Note: the PDK is modified. The flow below ran on IHP SG13G2 with a modified .lib file, in which the cells' delays, pin capacitances and power were randomly rescaled. The results are therefore not those of the original IHP SG13G2. The other PDK files (.lef, .gds, wire RC) are unchanged.

$ cat config.mk
export PLATFORM = ihp-sg13g2
export DESIGN_NAME = spi_arbiter
export DESIGN_NICKNAME = d
export VERILOG_FILES = /design/src/rtl/spi_arbiter.sv
export SDC_FILE = /design/constraint.sdc
export NUM_CORES = 1
export LEC_CHECK = 0
export ABC_AREA = 1
export BUFFER_PORTS_ARGS = -buffer_cell sg13g2_buf_1
export CELL_PAD_IN_SITES_DETAIL_PLACEMENT = 1
export CELL_PAD_IN_SITES_GLOBAL_PLACEMENT = 1
export CORE_AREA = 20 20 118 159
export DETAILED_ROUTE_END_ITERATION = 8
export DIE_AREA = 0 0 138 179
export GPL_TIMING_DRIVEN = 0
export LIB_FILES = /design/modified/sg13g2_stdcell_typ_1p20V_25C.lib
export PLACE_DENSITY = 0.79
export SLEW_MARGIN = 25
export SYNTH_ARGS = -nofsm -noshare
export SYNTH_HDL_FRONTEND = slang
export SYNTH_SLANG_ARGS = --single-unit
$ cat constraint.sdc
create_clock -name clk_i -period 1.3 [get_ports clk_i]
set_clock_uncertainty 0.1 [all_clocks]
set_input_delay 0 -clock clk_i [delete_from_list [all_inputs] [get_ports clk_i]]
set_output_delay 0 -clock clk_i [all_outputs]
set_load 0.01 [all_outputs]
$ cat src/rtl/spi_arbiter.sv
// Round-robin arbiter that shares one SPI sequencer between N_REQ requesters.
// It grants one command at a time, returns its read byte and aborts a hung transfer after TIMEOUT cycles.

module spi_arbiter_lane (
  input  logic clk_i,
  input  logic rst_i,
  input  logic sel,
  input  logic fire,
  input  logic tmo,
  input  logic clr,
  output logic ack,
  output logic err
);
  always_ff @(posedge clk_i) begin
    if (rst_i || clr) begin
      ack <= 1'b0;
      err <= 1'b0;
    end else if (fire && sel) begin
      ack <= 1'b1;
      err <= tmo;
    end
  end
endmodule

module spi_arbiter #(
  parameter int N_REQ   = 3,
  parameter int TIMEOUT = 200000
) (
  input  logic                  clk_i,
  input  logic                  rst_i,
  input  logic [N_REQ-1:0]      req_i,
  input  logic [16*N_REQ-1:0]   cmd_i,
  output logic [N_REQ-1:0]      ack_o,
  output logic [N_REQ-1:0]      err_o,
  output logic [7:0]            rdata_o,
  output logic                  busy_o,
  output logic [1:0]            grant_o,
  output logic                  seq_req_o,
  output logic [15:0]           seq_cmd_o,
  input  logic                  seq_ack_i,
  input  logic [7:0]            seq_rdata_i
);
  localparam int CNT_W = (TIMEOUT > 1) ? $clog2(TIMEOUT) : 1;

  typedef enum logic [1:0] {IDLE, BUSY, DONE} state_t;

  state_t           state_q, state_d;
  logic [1:0]       ptr_q, ptr_d;
  logic [CNT_W-1:0] cnt_q, cnt_d;
  logic [15:0]      cmd_d;
  logic [7:0]       rdata_d;
  logic [1:0]       grant_d;
  logic             seq_req_d;
  logic             fire, tmo;
  logic [2:0]       pick;

  // Returns {found, index}; scanning downward lets the smallest offset from p win.
  function automatic logic [2:0] rr_pick(input logic [N_REQ-1:0] req, input logic [1:0] p);
    logic [2:0] r;
    int k;
    r = '0;
    for (int i = N_REQ - 1; i >= 0; i--) begin
      k = (int'(p) + i) % N_REQ;
      if (req[k]) r = {1'b1, 2'(k)};
    end
    return r;
  endfunction

  assign pick   = rr_pick(req_i, ptr_q);
  assign busy_o = (state_q != IDLE);

  always_comb begin
    state_d   = state_q;
    ptr_d     = ptr_q;
    cnt_d     = cnt_q;
    cmd_d     = seq_cmd_o;
    rdata_d   = rdata_o;
    grant_d   = grant_o;
    seq_req_d = seq_req_o;
    fire      = 1'b0;
    tmo       = 1'b0;
    case (state_q)
      IDLE: begin
        if (pick[2]) begin
          grant_d   = pick[1:0];
          cmd_d     = cmd_i[16*int'(pick[1:0]) +: 16];
          seq_req_d = 1'b1;
          cnt_d     = '0;
          ptr_d     = (pick[1:0] == 2'(N_REQ - 1)) ? 2'd0 : pick[1:0] + 2'd1;
          state_d   = BUSY;
        end
      end
      BUSY: begin
        // A real ack on the timeout edge takes precedence over the abort.
        if (seq_ack_i) begin
          rdata_d   = seq_rdata_i;
          seq_req_d = 1'b0;
          fire      = 1'b1;
          state_d   = DONE;
        end else if (cnt_q == CNT_W'(TIMEOUT - 1)) begin
          rdata_d   = 8'h00;
          seq_req_d = 1'b0;
          fire      = 1'b1;
          tmo       = 1'b1;
          state_d   = DONE;
        end else begin
          cnt_d = cnt_q + 1'b1;
        end
      end
      DONE:    state_d = IDLE;
      default: state_d = IDLE;
    endcase
  end

  always_ff @(posedge clk_i) begin
    if (rst_i) begin
      state_q   <= IDLE;
      ptr_q     <= '0;
      cnt_q     <= '0;
      seq_cmd_o <= '0;
      rdata_o   <= '0;
      grant_o   <= '0;
      seq_req_o <= 1'b0;
    end else begin
      state_q   <= state_d;
      ptr_q     <= ptr_d;
      cnt_q     <= cnt_d;
      seq_cmd_o <= cmd_d;
      rdata_o   <= rdata_d;
      grant_o   <= grant_d;
      seq_req_o <= seq_req_d;
    end
  end

  for (genvar k = 0; k < N_REQ; k++) begin : g_lane
    spi_arbiter_lane u_lane (
      .clk_i (clk_i),
      .rst_i (rst_i),
      .sel   (grant_o == 2'(k)),
      .fire  (fire),
      .tmo   (tmo),
      .clr   (state_q == DONE),
      .ack   (ack_o[k]),
      .err   (err_o[k])
    );
  end
endmodule
$ cat ihp-sg13g2_excerpts/config.mk
# Excerpt of ihp-sg13g2/config.mk
# A value set with ?= is a default, which the design's own settings replace.
export DONT_USE_CELLS += \
sg13g2_lgcp_1 \
sg13g2_sighold \
sg13g2_slgcp_1 \
sg13g2_dfrbp_2
export IO_PLACER_V ?= Metal2
export IO_PLACER_H ?= Metal3
export MIN_ROUTING_LAYER    ?= Metal2
export MAX_ROUTING_LAYER    ?= Metal5
$ cat ihp-sg13g2_excerpts/tech.lef
# Excerpt of ihp-sg13g2/lef/sg13g2_tech.lef
LAYER Metal1
  TYPE ROUTING ;
  DIRECTION HORIZONTAL ;
  PITCH 0.42 ;
  WIDTH 0.16 ;
END Metal1
LAYER Metal2
  TYPE ROUTING ;
  DIRECTION VERTICAL ;
  PITCH 0.48 ;
  WIDTH 0.20 ;
END Metal2
LAYER Metal3
  TYPE ROUTING ;
  DIRECTION HORIZONTAL ;
  PITCH 0.42 ;
  WIDTH 0.20 ;
END Metal3
LAYER Metal4
  TYPE ROUTING ;
  DIRECTION VERTICAL ;
  PITCH 0.48 ;
  WIDTH 0.20 ;
END Metal4
LAYER Metal5
  TYPE ROUTING ;
  DIRECTION HORIZONTAL ;
  PITCH 0.42 ;
  WIDTH 0.20 ;
END Metal5
# Excerpt of ihp-sg13g2/lef/sg13g2_stdcell.lef
SITE CoreSite
  CLASS CORE ;
  SIZE 0.48 BY 3.78 ;
END CoreSite
$ cat ihp-sg13g2_excerpts/setRC.tcl
# Excerpt of ihp-sg13g2/setRC.tcl
# Resistance in kohm and capacitance in pF, per um of wire. Final timing uses extracted values instead.
set_layer_rc -layer Metal2 -resistance 2.53519E-03 -capacitance 1.69121E-04
set_layer_rc -layer Metal3 -resistance 1.54329E-03 -capacitance 1.82832E-04
set_layer_rc -layer Metal4 -resistance 6.31424E-04 -capacitance 1.66454E-04
set_layer_rc -layer Metal5 -resistance 6.84051E-04 -capacitance 8.57431E-05
set_wire_rc -signal -resistance 2.07259E-03 -capacitance 1.73072E-04
set_wire_rc -clock -resistance 2.48603E-03 -capacitance 1.44812E-04
$ cat ihp-sg13g2_excerpts/modified/cells.lib
/* modified .lib (not the original values) */
/* An excerpt, not the whole library; the values are the modified ones that the flow read. Cells:
   for some kinds of gate, the type with the most total area after synthesis (run 1). Some cells of
   the worst setup path after layout (run 1) are included. Some of that path's arcs have their delay
   table, with only the index points near the path's slews and loads. Where several tables fit an
   arc's edges, the slowest sets its delay; tables that set no delay on this path are left out.
   Further tables are examples, with their first few index points only. Other cells, attributes and
   tables are omitted. */
/* /design/modified/sg13g2_stdcell_typ_1p20V_25C.lib (modified) */
library (sg13g2_stdcell_typ_1p20V_25C) {
  delay_model : table_lookup;
  capacitive_load_unit (1,pf);
  leakage_power_unit : "1pW";
  time_unit : "1ns";
  voltage_unit : "1V";
  input_threshold_pct_fall : 50;
  input_threshold_pct_rise : 50;
  nom_voltage : 1.2;
  output_threshold_pct_fall : 50;
  output_threshold_pct_rise : 50;
  slew_lower_threshold_pct_fall : 20;
  slew_lower_threshold_pct_rise : 20;
  slew_upper_threshold_pct_fall : 80;
  slew_upper_threshold_pct_rise : 80;
  power_lut_template (POWER_7x7ds1) {
    variable_1 : input_transition_time;
    variable_2 : total_output_net_capacitance;
  }
  lu_table_template (TIMING_DELAY_7x7ds1) {
    variable_1 : input_net_transition;
    variable_2 : total_output_net_capacitance;
  }
  power_lut_template (passive_POWER_7x1ds1) {
    variable_1 : input_transition_time;
  }
  cell (sg13g2_a21oi_1) {
    area : 9.072;
    cell_leakage_power : 175.15;
    pin (Y) {
      direction : "output";
      function : "!((A1*A2)+B1)";
      timing () {
        related_pin : "B1";
        timing_sense : negative_unate;
        timing_type : combinational;
        when : "(A1 * !A2)";
        cell_fall (TIMING_DELAY_7x7ds1) {
          index_1 ("0.0186, 0.0966");
          index_2 ("0.001, 0.0234");
          values ( \
            "0.021148, 0.0706354", \
            "0.0418461, 0.114497" \
          );
        }
      }
    }
    pin (A1) {
      direction : "input";
      capacitance : 0.00373726;
      rise_capacitance : 0.00370254;
      fall_capacitance : 0.00377198;
    }
    pin (A2) {
      direction : "input";
      capacitance : 0.00378137;
      rise_capacitance : 0.00383882;
      fall_capacitance : 0.00372392;
    }
    pin (B1) {
      direction : "input";
      capacitance : 0.00356908;
      rise_capacitance : 0.00365651;
      fall_capacitance : 0.00348166;
    }
  }
  cell (sg13g2_and2_1) {
    area : 9.072;
    cell_leakage_power : 156.875;
    pin (X) {
      direction : "output";
      function : "(A*B)";
      timing () {
        related_pin : "A";
        timing_sense : positive_unate;
        timing_type : combinational;
        cell_rise (TIMING_DELAY_7x7ds1) {
          index_1 ("0.0186, 0.0966, 0.174");
          index_2 ("0.001, 0.0234, 0.039");
          values ( \
            "0.0358006, 0.0729443, 0.0965439", \
            "0.0531831, 0.0908523, 0.114411", \
            "0.0645899, 0.102705, 0.126386" \
          );
        }
      }
    }
    pin (A) {
      direction : "input";
      capacitance : 0.00205947;
      rise_capacitance : 0.00206094;
      fall_capacitance : 0.002058;
    }
    pin (B) {
      direction : "input";
      capacitance : 0.00205426;
      rise_capacitance : 0.0020975;
      fall_capacitance : 0.00201102;
    }
  }
  cell (sg13g2_buf_1) {
    area : 7.2576;
    cell_leakage_power : 226.15;
    pin (X) {
      direction : "output";
      function : "A";
      timing () {
        related_pin : "A";
        timing_sense : positive_unate;
        timing_type : combinational;
        cell_rise (TIMING_DELAY_7x7ds1) {
          index_1 ("0.0186, 0.0966");
          index_2 ("0.001, 0.0234");
          values ( \
            "0.0263415, 0.061117", \
            "0.0439764, 0.0790908" \
          );
        }
      }
    }
    pin (A) {
      direction : "input";
      capacitance : 0.00269343;
      rise_capacitance : 0.00272835;
      fall_capacitance : 0.00265852;
    }
  }
  cell (sg13g2_dfrbpq_1) {
    area : 48.9888;
    cell_leakage_power : 924.034;
    pin (Q) {
      direction : "output";
      function : "IQ";
      timing () {
        related_pin : "CLK";
        timing_sense : non_unate;
        timing_type : rising_edge;
        cell_rise (TIMING_DELAY_7x7ds1) {
          index_1 ("0.0186, 0.0966, 0.174");
          index_2 ("0.001, 0.0234, 0.039");
          values ( \
            "0.0953503, 0.135149, 0.161572", \
            "0.118269, 0.158418, 0.184912", \
            "0.133927, 0.174003, 0.200489" \
          );
        }
      }
    }
    pin (CLK) {
      direction : "input";
      capacitance : 0.00282507;
      rise_capacitance : 0.00302874;
      fall_capacitance : 0.00258746;
      internal_power () {
        rise_power (passive_POWER_7x1ds1) {
          index_1 ("0.0186, 0.0966, 0.174");
          values ( \
            "0.0194424, 0.0187625, 0.0188089" \
          );
        }
      }
    }
    pin (D) {
      direction : "input";
      capacitance : 0.00144801;
      rise_capacitance : 0.00143772;
      fall_capacitance : 0.00145831;
    }
    pin (RESET_B) {
      direction : "input";
      capacitance : 0.00518839;
      rise_capacitance : 0.00519852;
      fall_capacitance : 0.00517995;
    }
    ff (IQ,IQN) {
      clear : "RESET_B'";
      clocked_on : "CLK";
      next_state : "D";
    }
  }
  cell (sg13g2_inv_1) {
    area : 5.4432;
    cell_leakage_power : 100.805;
    pin (Y) {
      direction : "output";
      function : "!(A)";
    }
    pin (A) {
      direction : "input";
      capacitance : 0.00295347;
      rise_capacitance : 0.00300678;
      fall_capacitance : 0.00290018;
    }
  }
  cell (sg13g2_inv_2) {
    area : 7.2576;
    pin (Y) {
      direction : "output";
      function : "!(A)";
      timing () {
        related_pin : "A";
        timing_sense : negative_unate;
        timing_type : combinational;
        cell_fall (TIMING_DELAY_7x7ds1) {
          index_1 ("0.0186, 0.0966");
          index_2 ("0.001, 0.0468");
          values ( \
            "0.0147074, 0.0609169", \
            "0.0290854, 0.0996617" \
          );
        }
      }
    }
    pin (A) {
      direction : "input";
      capacitance : 0.00584513;
      rise_capacitance : 0.00594969;
      fall_capacitance : 0.00574055;
    }
  }
  cell (sg13g2_nand2_1) {
    area : 7.2576;
    cell_leakage_power : 200.677;
    pin (Y) {
      direction : "output";
      function : "!(A*B)";
      timing () {
        related_pin : "A";
        timing_sense : negative_unate;
        timing_type : combinational;
        cell_rise (TIMING_DELAY_7x7ds1) {
          index_1 ("0.0186, 0.0966, 0.174");
          index_2 ("0.001, 0.0234");
          values ( \
            "0.0197647, 0.0755685", \
            "0.0380239, 0.112676", \
            "0.047136, 0.142078" \
          );
        }
      }
    }
    pin (A) {
      direction : "input";
      capacitance : 0.00360741;
      rise_capacitance : 0.00365955;
      fall_capacitance : 0.00355528;
    }
    pin (B) {
      direction : "input";
      capacitance : 0.00372265;
      rise_capacitance : 0.00387004;
      fall_capacitance : 0.00357525;
    }
  }
  cell (sg13g2_nor2_1) {
    area : 7.2576;
    cell_leakage_power : 203.992;
    pin (Y) {
      direction : "output";
      function : "!(A+B)";
      timing () {
        related_pin : "B";
        timing_sense : negative_unate;
        timing_type : combinational;
        cell_rise (TIMING_DELAY_7x7ds1) {
          index_1 ("0.0186, 0.0966, 0.174");
          index_2 ("0.001, 0.0234");
          values ( \
            "0.0248106, 0.117519", \
            "0.0408228, 0.142232", \
            "0.0494719, 0.165514" \
          );
        }
      }
      internal_power () {
        related_pin : "B";
        rise_power (POWER_7x7ds1) {
          index_1 ("0.0186, 0.0966, 0.174");
          index_2 ("0.001, 0.0234, 0.039");
          values ( \
            "0.00255497, 0.00303285, 0.00303571", \
            "0.00245955, 0.00274313, 0.00278376", \
            "0.0026358, 0.00271783, 0.00273961" \
          );
        }
      }
    }
    pin (A) {
      direction : "input";
      capacitance : 0.00243254;
      rise_capacitance : 0.00240974;
      fall_capacitance : 0.00245534;
    }
    pin (B) {
      direction : "input";
      capacitance : 0.00233525;
      rise_capacitance : 0.00239422;
      fall_capacitance : 0.00227627;
    }
  }
  cell (sg13g2_o21ai_1) {
    area : 9.072;
    cell_leakage_power : 155.767;
    pin (Y) {
      direction : "output";
      function : "!((A1+A2)*B1)";
      timing () {
        related_pin : "A1";
        timing_sense : negative_unate;
        timing_type : combinational;
        cell_rise (TIMING_DELAY_7x7ds1) {
          index_1 ("0.0186, 0.0966");
          index_2 ("0.001, 0.0234");
          values ( \
            "0.0421101, 0.140885", \
            "0.0600694, 0.1613" \
          );
        }
      }
      internal_power () {
        related_pin : "B1";
        rise_power (POWER_7x7ds1) {
          index_1 ("0.0186, 0.0966, 0.174");
          index_2 ("0.001, 0.0234, 0.039");
          values ( \
            "0.00255469, 0.00332939, 0.00331789", \
            "0.00232333, 0.00297335, 0.00303214", \
            "0.00254701, 0.00275514, 0.00296083" \
          );
        }
      }
    }
    pin (A1) {
      direction : "input";
      capacitance : 0.00343898;
      rise_capacitance : 0.00353346;
      fall_capacitance : 0.0033445;
    }
    pin (A2) {
      direction : "input";
      capacitance : 0.00340741;
      rise_capacitance : 0.00359809;
      fall_capacitance : 0.00321673;
    }
    pin (B1) {
      direction : "input";
      capacitance : 0.00327382;
      rise_capacitance : 0.00336561;
      fall_capacitance : 0.00318203;
    }
  }
  cell (sg13g2_tiehi) {
    area : 7.2576;
    cell_leakage_power : 126.584;
    pin (L_HI) {
      direction : "output";
      function : "1";
    }
  }
}
Results with the modified .lib:
; After elaboration in Yosys (flattened, before gate mapping)
; Cells that the tools add are included.
; W data, S select, Z words.
[op_classes]
mux = 32
n_bitwise = 0
addsub = 4
div = 3
n_shift = 1
order_cmp = 3
n_mul = 0
n_eq_ne = 10
reduce_logical = 14
[ops]
columns = cell, n
row1 = $lt A32 B4 Y1 const B, 3
row2 = $mod A32 B3 Y32 const B, 2
row3 = $mux W18, 3
row4 = $shiftx A48 B7 Y16, 1
row5 = $pmux W18 S2, 1
row6 = $mod A3 B3 Y32 const B, 1
row7 = $add A18 B1 Y18 const B, 1
row8 = $eq A18 B18 Y1 const B, 1
row9 = $mux W8, 2
row10 = $mux W1, 14
row11 = $mux W3, 3
row12 = $mux W2, 4
row13 = $bmux W1 S2, 3
row14 = $eq A2 B2 Y1 const B, 3
row15 = $ne A2 B2 Y1 const B, 3
row16 = $reduce_and A2 Y1, 3
row17 = $reduce_bool A2 Y1, 3
row18 = $eq A2 B1 Y1 const B, 2
row19 = $logic_not A2 Y1, 2
row20 = $pmux W2 S2, 1
row21 = $reduce_and A4 Y1, 1
row22 = $add A2 B1 Y3 const B, 1
row23 = $add A2 B2 Y3 const B, 1
row24 = $logic_and A1 B1 Y1, 3
row25 = other kinds (5), 5
[totals]
input_bits = 62
reg_bits = 55
out_inout_bits = 34
mem_count = 0
ramBits = 0
romBits = 0
latchBits = 0
wordCells = 80

; Longest topological paths before layout
; Gate-level depths: netlist (run 1).
[depth]
depth_word = 10
ltp_mapped = 15
ltp_nobuf = 14

; Modules after synthesis
; A second synthesis (run 1) with hierarchy kept.
[unflattened]
hier_cells = 359
hier_area_um2 = 5324.9
[by_module_without_submodules]
columns = module, n_inst, area_each_um2, cells_each, seq_area_each_um2
row1 = spi_arbiter, 1, 4753.4, 326, 2351.5
row2 = spi_arbiter_lane, 3, 190.5, 11, 98.0

; Least setup slack after synthesis (run 1)
; Ideal clock, no wire load.
[synth_timing]
kind = reg-to-reg
startpoint = reg cnt_q[0]
endpoint = reg cnt_q[16]
setup_time_ns = 0.073
slack_ns = 0.415
arrival_time_ns = 0.711
path_stages_with_launch = 11
period_less_slack_ns = 0.885
path_buffers = 0
required_ns = 1.127
path_cell_list = dfrbpq_1 nand2_2 nor3_2 nand2_2 nor2b_2 nand2_2 nor4_2 nand2_2 nor2b_2 nor2_1 nor3_2
[synth_via]
elab_chain_cells = 4
elab_cells_between_ends = 7
cone_classes = add/sub: 1 / eq/ne: 2 / mux: 3 / reduce/logical: 1
[synth_rtl]
columns = item, line_no
row1 = "start, declared", 49  ; logic [CNT_W-1:0] cnt_q, cnt_d;
row2 = "start signal, assigned", 127  ; cnt_q <= cnt_d;
row3 = $add A18 B1 Y18, 107  ; cnt_d = cnt_q + 1'b1;
row4 = $mux W18, 100  ; end else if (cnt_q == CNT_W'(TIMEOUT - 1)) begin
row5 = $mux W18, 95  ; if (seq_ack_i) begin
row6 = $pmux W18 S2, 82  ; case (state_q)
; Parallel ways exist; a longest one is shown, timed or not. The select of a mux whose other input is x is not followed.
; A chain may end at the register's enable or synchronous reset.

; Worst setup path after layout (run 1)
[layout_timing]
startpoint = reg ptr_q[0]
endpoint = reg seq_cmd_o[8]
[layout_via]
elab_chain_cells = 9
elab_cells_between_ends = 19
cone_classes = add/sub: 2 / div: 3 / shift: 1 / mux: 12 / reduce/logical: 1
[layout_rtl]
columns = item, line_no
row1 = "start, declared", 48  ; logic [1:0] ptr_q, ptr_d;
row2 = "start signal, assigned", 126  ; ptr_q <= ptr_d;
row3 = $add A2 B2 Y3, 63  ; k = (int'(p) + i) % N_REQ;
row4 = $mod A32 B3 Y32, 63
row5 = $bmux W1 S2, 64  ; if (req[k]) r = {1'b1, 2'(k)};
row6 = $mux W1 (not written as such) (2 in a row), 64
row7 = $mux W3 (2 in a row), 64
row8 = $mux W3 (*), 64
row9 = $shiftx A48 B7 Y16 or $reduce_and A2 Y1 (tied branches), --
row10 = "end signal, assigned", 128  ; seq_cmd_o <= cmd_d;
row11 = "end, declared", 39  ; output logic [15:0] seq_cmd_o,
; Mark *: on every way between the ends. The rest lies on a longest branch, timed or not. The select of a mux whose other input is x is not followed.

; The excerpt's cells in the synthesized netlist (run 1)
[synth_cells_by_type]
columns = lib_cell, n, area_um2
row1 = dfrbpq_1, 54, 2645.4
row2 = nor2_1, 83, 602.4
row3 = o21ai_1, 42, 381.0
row4 = inv_1, 41, 223.2
row5 = and2_1, 22, 199.6
row6 = buf_1, 15, 108.9
row7 = a21oi_1, 11, 99.8
row8 = nand2_1, 11, 79.8
row9 = inv_2, 2, 14.5
row10 = tiehi, 1, 7.3
row11 = other types (15), 78, 810.7
row12 = total, 360, 5172.5

; Cell delays on the worst setup path of the routed design (run 1)
; With extracted wires. A load is pins plus wire; the timer also models wire resistance, so a delay can differ from the table's value at that load.
[layout_path_start]
kind = reg-to-reg
launch_clock_arrival_ns = 0.1211
[layout_path_arcs]
columns = lib_cell, pins, edge_in_out, wire_delay_in_ns, in_slew_ns, fanout, output_load_pF, arc_delay_ns, out_arrival_ns
row1 = dfrbpq_1, CLK -> Q, rise -> rise, 0.0000, 0.0288, 3, 0.0172, 0.1271, 0.2482
row2 = inv_2, A -> Y, rise -> fall, 0.0002, 0.0474, 2, 0.0103, 0.0312, 0.2795
row3 = nor2_2, A -> Y, fall -> rise, 0.0001, 0.0219, 2, 0.0149, 0.0575, 0.3370
row4 = buf_2, A -> X, rise -> rise, 0.0001, 0.0546, 2, 0.0090, 0.0454, 0.3825
row5 = and2_1, A -> X, rise -> rise, 0.0001, 0.0164, 2, 0.0082, 0.0472, 0.4298
row6 = a21oi_1, B1 -> Y, rise -> fall, 0.0001, 0.0244, 1, 0.0044, 0.0305, 0.4603
row7 = and4_1, B -> X, fall -> fall, 0.0000, 0.0485, 1, 0.0029, 0.0477, 0.5080
row8 = nor2_1, B -> Y, fall -> rise, 0.0000, 0.0127, 2, 0.0110, 0.0648, 0.5729
row9 = nor2_1, B -> Y, rise -> fall, 0.0002, 0.0735, 1, 0.0040, 0.0323, 0.6053
row10 = nor2_1, B -> Y, fall -> rise, 0.0000, 0.0208, 1, 0.0049, 0.0416, 0.6469
row11 = buf_2, A -> X, rise -> rise, 0.0000, 0.0401, 8, 0.0519, 0.0758, 0.7228
row12 = buf_1, A -> X, rise -> rise, 0.0010, 0.0596, 3, 0.0199, 0.0649, 0.7887
row13 = buf_2, A -> X, rise -> rise, 0.0003, 0.0470, 8, 0.0541, 0.0783, 0.8674
row14 = o21ai_1, A2 -> Y, rise -> fall, 0.0017, 0.0622, 1, 0.0083, 0.0536, 0.9227
row15 = o21ai_1, A1 -> Y, fall -> rise, 0.0002, 0.0410, 1, 0.0066, 0.0722, 0.9950
row16 = dlygate4sd3_1, A -> X, rise -> rise, 0.0001, 0.0625, 1, 0.0020, 0.1969, 1.1920
[layout_path_end]
arrival_time_ns = 1.1920
required_ns = 1.2540
slack_ns = 0.0620

Results with the modified .lib:
==> results of run 1 <==
cell usage after synthesis:
| master | instances | area [um2] |
|---|---|---|
| a22oi_1 | 9 | 97.6 |
| inv_4 | 1 | 10.9 |
| buf_1 | 15 | 109 |
| nor2b_1 | 3 | 27.2 |
| nor3_2 | 3 | 49.0 |
| buf_2 | 3 | 27.2 |
| nor2_1 | 83 | 602 |
| nor2_2 | 3 | 32.7 |
| inv_2 | 2 | 14.5 |
| nor4_1 | 1 | 10.9 |
| a21oi_1 | 11 | 99.8 |
| o21ai_1 | 42 | 381 |
| nand2_1 | 11 | 79.8 |
| nor2b_2 | 2 | 25.4 |
| nor3_1 | 38 | 345 |
| nand3_1 | 3 | 27.2 |
| and4_1 | 2 | 29.0 |
| dfrbpq_1 | 54 | 2650 |
| and3_1 | 3 | 38.1 |
| and2_1 | 22 | 200 |
| tiehi | 1 | 7.26 |
| nand2_2 | 5 | 54.4 |
| nor4_2 | 1 | 21.8 |
| inv_1 | 41 | 223 |
| buf_4 | 1 | 14.5 |
report_power, final:
group          total [mW]  switching [mW]  internal, mW
clock network       0.753           0.371         0.381
logic                1.10           0.531         0.565
registers            4.36          0.0546          4.31
repair_timing:
action / CTS / global route
resized for setup: 0 / 14
hold buffers: 52 / 0
hold endpoints to repair: 34 / 0
setup buffers: 0 / 3
endpoints found under the setup margin: 0 / 16
flip-flops by register name, indices dropped and copies added, names as in the netlist:
signal	count
cnt_q	18
g_lane.u_lane.ack	3
g_lane.u_lane.err	3
grant_o	1
ptr_q	2
rdata_o	8
seq_cmd_o	16
seq_req_o	1
state_q	2
kinds of logic after synthesis:
group                  count (synthesis)
AND/OR/NAND/NOR                      180
buffers and inverters                 63
AO/OA/AOI/OAI                         62
flip-flops                            54
other                                  1
worst max-delay path by stage:
stage / from / end / slack (ns) / cells after the start
after detailed placement: ptr_q[1] / seq_cmd_o[10] / 0.16 / 15
after floorplan: cnt_q[0] / cnt_q[16] / 0.42 / 10
after global placement: ptr_q[1] / grant_o[1] / 0.25 / 9
after global routing: ptr_q[0] / seq_cmd_o[13] / -0.02 / 18
final: ptr_q[0] / seq_cmd_o[8] / 0.06 / 15
after CTS: ptr_q[1] / seq_cmd_o[8] / 0.009 / 17
worst reg2reg max path, delay by kind of cell, from the launching register on:
kind	cells	stage delay [ns]
buffers and inverters	6	0.51
AND/OR/NAND/NOR	6	0.29
AO/OA/AOI/OAI	3	0.16
flip-flops	1	0.13
routing by layer:
layer   vias to the layer above  wire length (um)
Metal1                     1610                 -
Metal5                        -                 0
Metal4                        0               700
Metal3                       98              5590
Metal2                     1491              9490
cell usage in the layout, fill, tap and decap left out, drive strengths merged:
| cell | instances |
|---|---|
| buf | 140 |
| nor2 | 86 |
| tiehi | 54 |
| dfrbpq | 54 |
| dlygate4sd3 | 52 |
| inv | 46 |
| o21ai | 42 |
| nor3 | 41 |
| and2 | 22 |
| nand2 | 16 |
| a21oi | 11 |
| a22oi | 9 |
| nor2b | 5 |
| and3 | 3 |
| nand3 | 3 |
| and4 | 2 |
| nor4 | 2 |
area by class of cell:
| class | instances | area (um2) | area share |
|---|---|---|---|
| sequential | 54 | 2650 | 0.357 |
| multi-input combinational | 242 | 2140 | 0.289 |
| timing repair buffer | 164 | 1680 | 0.227 |
| tie | 54 | 392 | 0.0529 |
| inverter | 44 | 254 | 0.0343 |
| buffer | 19 | 151 | 0.0203 |
| clock buffer | 9 | 131 | 0.0176 |
| clock inverter | 2 | 10.9 | 0.00147 |
stage by stage:
| stage | instance area, um2 | utilization | total power, mW | setup slack, ns |
|---|---|---|---|---|
| floorplan | 5560 | - | 4.82 | 0.415 |
| global placement | 6250 | 0.471 | 5.09 | 0.246 |
| detailed placement | 6350 | 0.479 | 5.15 | 0.165 |
| CTS | 7340 | 0.554 | 6.11 | 0.00936 |
| global route | 7410 | 0.559 | 6.39 | -0.0192 |
| finish | 7410 | 0.559 | 6.21 | 0.0620 |
==> metrics.txt, run 1 <==
DRT iter0 DRCs 199; top cell family by delay on the critical path buffers and inverters; DR DRC count 0; Layout Nets 650; Leak 716 nW; Worst Path Arrival 1.19 ns; synthesized flop and latch total 54; Slowest cell on crit path dlygate4sd3_1; Hold Crit Endpoint g_lane[1].u_lane.ack; FMAX 808 MHz; Num CTS Buffers 9; Metal2 global-route usage 0.265; Pins Over Slew Limit 0; WP data required 1.25 ns; DP HPWL 10100 um; root buffer cell buf_4; diodes inserted 0; WL/cell 26.8 um; Well Taps 0; clock sink count 54; Tot GR Track Use 0.0893; CP Class reg2reg; Peak VDD IR 0.00646 V; vias in the first global route 3393; Top-Level Pins 96; Layout area overhead 43.2%; r2r setup slk 0.06 ns; register area share after synthesis 0.511; xor/xnor share of the synthesized area 0; mapped cell area 0.00517 mm2; Crit path largest cell delay 0.20 ns; GPL Wtd Cong 0.587; Cell variety after synth 25; gr busiest metal Metal2; Vias 3199; min cycle time layout 1.24 ns; status finished clean; Worst-path clk slew 0.03 ns; GRT overflow 0; WHS Path Cells 2; max-fanout violation count 0; Worst Hold Launch g_lane[1].u_lane.ack; Metal4 usage 0.00761; Min-Delay Path Class reg2reg; setup TNS 0 ns; Clk Latency, worst-skew pair 0.12 ns; Reg2Reg Launch Point ptr_q[0]; main combinational cell family by area after synthesis simple AND/OR/NAND/NOR gates; die area 0.0247 mm2; die height 179 um; worst r2r dst seq_cmd_o[8]; startpoint type of the worst setup path flop; Max Cap Viol 0; placed cells 522; Port Buffers 95; buffer and inverter count on the worst path 6; crit share post-route 0.952; share of layout cells above drive strength 1 0.0731; final setup vio count 0; multiplexer share of the synthesized area 0; crit path cell chain inv_2 -> nor2_2 -> buf_2 -> and2_1 -> a21oi_1 -> and4_1 -> nor2_1 -> nor2_1 -> nor2_1 -> buf_2 -> buf_1 -> buf_2 -> o21ai_1 -> o21ai_1 -> dlygate4sd3_1; fillers 966; Worst Max-Slew Pin Slew 0.255 ns; CTS tree done; syn_area_per_cell 14.4 um2; Hold WS 0.0870 ns; Rel. slew slack 0.898; Metal3 usage 0.109; row count 36; compound-gate portion of the synthesized area 0.112; Final Hold Fails 0; final WL 15800 um; H-tree Lvls 3; CP Capture Type flop; Crit Path Max Fanout 8; Die W 138 um; pwr/cell area 839 mW/mm2; Bufs on Longest Clock Path 2; R2R cell count 15; drt via density 5.44; global-route wire length before repair 24000 um; core area 0.0133 mm2; largest net degree at the start of global routing 9; Routed Antenna Nets 0; Post-Layout Cell Count 588; Initial Util 0.390; initial antenna violation count 0; Syn Inst Count 360; Simple-Gate Fraction of Synth Area 0.298; DR pass1 iterations 4; Yosys warning count 1
(Power assumes the default switching activity.)
==> run 2: changes to the inputs <==
--- a/config.mk
+++ b/config.mk
@@ -9,12 +9,12 @@
 export BUFFER_PORTS_ARGS = -buffer_cell sg13g2_buf_1
 export CELL_PAD_IN_SITES_DETAIL_PLACEMENT = 1
 export CELL_PAD_IN_SITES_GLOBAL_PLACEMENT = 1
-export CORE_AREA = 20 20 118 159
+export CORE_AREA = 20 20 123 166
 export DETAILED_ROUTE_END_ITERATION = 8
-export DIE_AREA = 0 0 138 179
+export DIE_AREA = 0 0 143 186
 export GPL_TIMING_DRIVEN = 0
 export LIB_FILES = /design/modified/sg13g2_stdcell_typ_1p20V_25C.lib
-export PLACE_DENSITY = 0.79
+export PLACE_DENSITY = 0.75
 export SLEW_MARGIN = 25
 export SYNTH_ARGS = -nofsm -noshare
 export SYNTH_HDL_FRONTEND = slang
==> constraint.sdc (replaced) <==
create_clock -name clk_i -period 1.1 [get_ports clk_i]
set_clock_uncertainty 0.1 [all_clocks]
set_input_delay 0 -clock clk_i [delete_from_list [all_inputs] [get_ports clk_i]]
set_output_delay 0 -clock clk_i [all_outputs]
set_load 0.01 [all_outputs]
Results with the modified .lib:
==> metrics.txt, run 2 (synthesis gave the netlist of run 1 again) <==
status finished clean; gr busiest metal Metal2; Crit Path Max Fanout 3; Vias 3180; Bufs on Longest Clock Path 2; Pins Over Slew Limit 0; Metal2 global-route usage 0.233; die height 186 um; Num CTS Buffers 9; placed cells 522; top cell family by delay on the critical path buffers and inverters; FMAX 933 MHz; largest net degree at the start of global routing 9; Rel. slew slack 0.920; Layout area overhead 47.6%; row count 37; max reg flops 18; Max Cap Viol 0; initial antenna violation count 0; Design Power 7.84 mW; Top-Level Pins 96; root buffer cell buf_8; Well Taps 0; Biggest register cnt_q; commonest non-fill, non-tap cell in the layout buf_1; crit path cell chain inv_2 -> nor2_2 -> nand2_2 -> inv_2 -> a21oi_2 -> inv_2 -> nor2_1 -> inv_1 -> nor2_2 -> nor2_2 -> nor2_2 -> nor2_2 -> o21ai_1 -> dlygate4sd3_1 -> o21ai_1; Post-Layout Cell Count 598; core area 0.0144 mm2; WL/cell 26.5 um; pwr/cell area 1030 mW/mm2; Crit path largest cell delay 0.20 ns; Largest regs cnt_q: 18 flops, seq_cmd_o: 16 flops, rdata_o: 8 flops; Top cell by count, worst path nor2_2; Initial Util 0.360; Placement Cell Area 0.00635 mm2; pre-CTS WS -0.0339 ns; die area 0.0266 mm2; Port Buffers 95; Metal4 usage 0.00437; H-tree Lvls 3; share of layout cells above drive strength 1 0.0836; CP Class reg2reg; Metal3 usage 0.108; diodes inserted 0; setup TNS 0 ns; Die W 143 um; most frequent cells in the layout buf_1, nor2_1, dlygate4sd3_1; Worst Max-Slew Pin Slew 0.200 ns; DR DRC count 0; final setup vio count 0; drt via density 5.32; min cycle time layout 1.07 ns; max-fanout violation count 0; clock sink count 54; final WL 15800 um; Worst-path clk slew 0.02 ns; DR pass1 iterations 4; Final Hold Fails 0; Min-Delay Path Class in2reg; RSZ-0062 raised after global routing true; post-route cell area 0.00763 mm2; global-route wire length before repair 23800 um; DRT iter0 DRCs 174; Layout Nets 660; vias in the first global route 3340; WP data required 1.02 ns; Tot GR Track Use 0.0827; GPL Wtd Cong 0.558; Peak VDD IR 0.0102 V; Routed Antenna Nets 0; buffer and inverter count on the worst path 5; DP HPWL 10100 um; CP Capture Type flop; Leak 845 nW; Worst Path Arrival 0.99 ns; startpoint type of the worst setup path flop; GRT overflow 0; crit share post-route 0.974; fillers 1046; Clk Latency, worst-skew pair 0.09 ns; CTS tree done; final setup margin 0.0286 ns; Slowest cell on crit path dlygate4sd3_1
[run 2: tightest hold or removal path: stages]
cell,delay (ns)
buf_1,0.04
nor2_1,0.02
nor2b_2,0.06
o21ai_1,0.05
a21oi_1,0.03
[run 2: through the flow]
step | utilization | hold slack [ns]
after floorplan | - | -0.0106
after global placement | 0.435 | 0.0276
after detailed placement | 0.442 | 0.0303
after CTS | 0.522 | 0.0320
after global routing | 0.531 | 0.0438
final | 0.531 | 0.0354
[run 2: worst paths after layout]
| kind | startpoint | endpoint | slack, ns | cells after the start |
|---|---|---|---|---|
| hold reg to reg | g_lane[1].u_lane.ack | g_lane[1].u_lane.ack | 0.08 | 2 |
| setup reg to reg | ptr_q[0] | seq_cmd_o[0] | 0.03 | 15 |
| setup / recovery | ptr_q[0] | seq_cmd_o[0] | 0.03 | 15 |
| hold / removal | seq_ack_i | cnt_q[0] | 0.04 | 5 |
[run 2: final cells by class]
| class | instances | area (um2) | area share |
|---|---|---|---|
| clock inverters | 2 | 10.9 | 0.00143 |
| repair buffers | 174 | 1810 | 0.237 |
| tie cells | 54 | 392 | 0.0513 |
| clock buffers | 9 | 212 | 0.0278 |
| plain buffers | 19 | 151 | 0.0197 |
| flip-flops and latches | 54 | 2650 | 0.347 |
| inverters | 44 | 254 | 0.0333 |
| multi-input cells | 242 | 2150 | 0.282 |
[run 2: what timing repair did]
item / 4_1_cts / 5_1_grt
setup buffers: 0 / 8
hold buffers: 57 / 0
setup endpoints to repair: 9 / 20
endpoints found under the hold margin: 27 / 0
pin swaps: 0 / 8
resized for setup: 1 / 20
[run 2: power breakdown]
group / internal, mW / switching [mW]
Combinational: 0.643 / 0.618
Sequential: 5.11 / 0.0713
Clock: 0.888 / 0.513
[run 2: metal layers]
layer	vias to the layer above	routed length, um
Metal3	65	5980
Metal5	-	0
Metal4	0	511
Metal1	1631	-
Metal2	1484	9340
==> run 3: changes to the inputs <==
--- a/config.mk
+++ b/config.mk
@@ -9,9 +9,9 @@
 export BUFFER_PORTS_ARGS = -buffer_cell sg13g2_buf_1
 export CELL_PAD_IN_SITES_DETAIL_PLACEMENT = 1
 export CELL_PAD_IN_SITES_GLOBAL_PLACEMENT = 1
-export CORE_AREA = 20 20 123 166
+export CORE_AREA = 20 20 191 109
 export DETAILED_ROUTE_END_ITERATION = 8
-export DIE_AREA = 0 0 143 186
+export DIE_AREA = 0 0 211 129
 export GPL_TIMING_DRIVEN = 0
 export LIB_FILES = /design/modified/sg13g2_stdcell_typ_1p20V_25C.lib
 export PLACE_DENSITY = 0.75
Results with the modified .lib:
==> metrics.txt, run 3 (synthesis gave the netlist of run 1 again) <==
status finished clean; RSZ-0062 raised after global routing false; CP Capture Type flop; Post-Layout Cell Count 592; post-route cell area 0.00757 mm2; Tot GR Track Use 0.0765; DP HPWL 10100 um; Min-Delay Path Class in2reg; placed cells 522; H-tree Lvls 3; WP data required 1.02 ns; DR pass1 iterations 4; root buffer cell buf_8; vias in the first global route 3292; Max Cap Viol 0; startpoint type of the worst setup path flop; Reg2Reg Launch Point cnt_q[0]; final WL 14900 um; Clk Latency, worst-skew pair 0.09 ns; setup TNS 0 ns; global-route wire length before repair 23100 um; fillers 1026; max reg flops 18; Worst Max-Slew Pin Slew 0.166 ns; CP Launch Point cnt_q[0]; Layout Nets 654; Initial Util 0.365; Bufs on Longest Clock Path 2; die height 129 um; commonest non-fill, non-tap cell in the layout buf_1; final setup vio count 0; diodes inserted 0; Die W 211 um; GPL Wtd Cong 0.533; DRT iter0 DRCs 150; Largest regs cnt_q: 18 flops, seq_cmd_o: 16 flops, rdata_o: 8 flops; max-fanout violation count 0; initial antenna violation count 0; WL/cell 25.2 um; Placement Cell Area 0.00635 mm2; Design Power 7.71 mW; crit share post-route 0.928; GRT overflow 0; Top-Level Pins 96; final setup margin 0.0791 ns; Leak 832 nW; Routed Antenna Nets 0; row count 22; CTS tree done; die area 0.0272 mm2; Hold WS 0.0119 ns; Final Hold Fails 0; pre-CTS WS -0.0348 ns; pwr/cell area 1020 mW/mm2; Well Taps 0; core area 0.0142 mm2; drt via density 5.14; Worst-path clk slew 0.02 ns; FMAX 980 MHz; Port Buffers 95; min cycle time layout 1.02 ns; Num CTS Buffers 9; Layout area overhead 46.4%; clock sink count 54; share of layout cells above drive strength 1 0.0709; Biggest register cnt_q; most frequent cells in the layout buf_1, nor2_1, dlygate4sd3_1; Crit Path Max Fanout 5; Rel. slew slack 0.934; CP Class reg2reg; Vias 3045; Core Util, Final 0.534; Worst Path Arrival 0.94 ns; Peak VDD IR 0.0198 V; DR DRC count 0; largest net degree at the start of global routing 9; Pins Over Slew Limit 0; Worst Hold Launch seq_ack_i
-- run 3: cell types whose count changed in the layout (fill, tap and decap cells not counted), sizes merged --
cell,change
dlygate4sd3,+1
buf,-7
-- run 3: metal layers --
| layer | vias up | share of wire | global-route usage | routed length (um) |
|---|---|---|---|---|
| Metal1 | 1616 | - | - | - |
| Metal2 | 1386 | 0.61 | 0.219 | 9040 |
| Metal3 | 43 | 0.38 | 0.104 | 5640 |
| Metal4 | 0 | 0.017 | 0 | 249 |
| Metal5 | - | 0 | 0 | 0 |
-- run 3: repair_timing --
| item | in CTS | in global routing |
|---|---|---|
| hold buffers | 58 | 0 |
| endpoints found under the setup margin | 8 | 17 |
| pin swaps | 0 | 3 |
| setup buffers | 0 | 1 |
| hold endpoints to repair | 27 | 0 |
| resized for setup | 1 | 12 |
-- run 3: critical path: stages (launching register included) --
cell and delay (ns):
dfrbpq_1 0.14, nand2_2 0.05, nor3_2 0.13, and3_1 0.09, and2_1 0.05, nor2_1 0.04, buf_1 0.06, a22oi_1 0.07
nor2_1 0.03, dlygate4sd3_1 0.20
-- run 3: final cells by class --
| class | count | area (um2) | area share |
|---|---|---|---|
| clock inverter | 2 | 10.9 | 0.00144 |
| buffer | 19 | 151 | 0.0199 |
| multi-input combinational | 242 | 2150 | 0.284 |
| tie | 54 | 392 | 0.0518 |
| clock buffer | 9 | 212 | 0.0280 |
| sequential | 54 | 2650 | 0.350 |
| inverter | 44 | 250 | 0.0331 |
| timing repair buffer | 168 | 1760 | 0.232 |
-- run 3: path summary, 6_finish.rpt --
path	cells after the start	slack, ns	endpoint
setup / recovery	9	0.08	rdata_o[1]
hold / removal	5	0.01	cnt_q[0]
setup reg to reg	9	0.08	rdata_o[1]
hold reg to reg	2	0.08	g_lane[1].u_lane.ack
-- run 3: where the power goes --
group	switching, mW	internal (mW)	total (mW)
Sequential	0.0564	5.10	5.16
Combinational	0.580	0.592	1.17
Clock	0.494	0.887	1.38
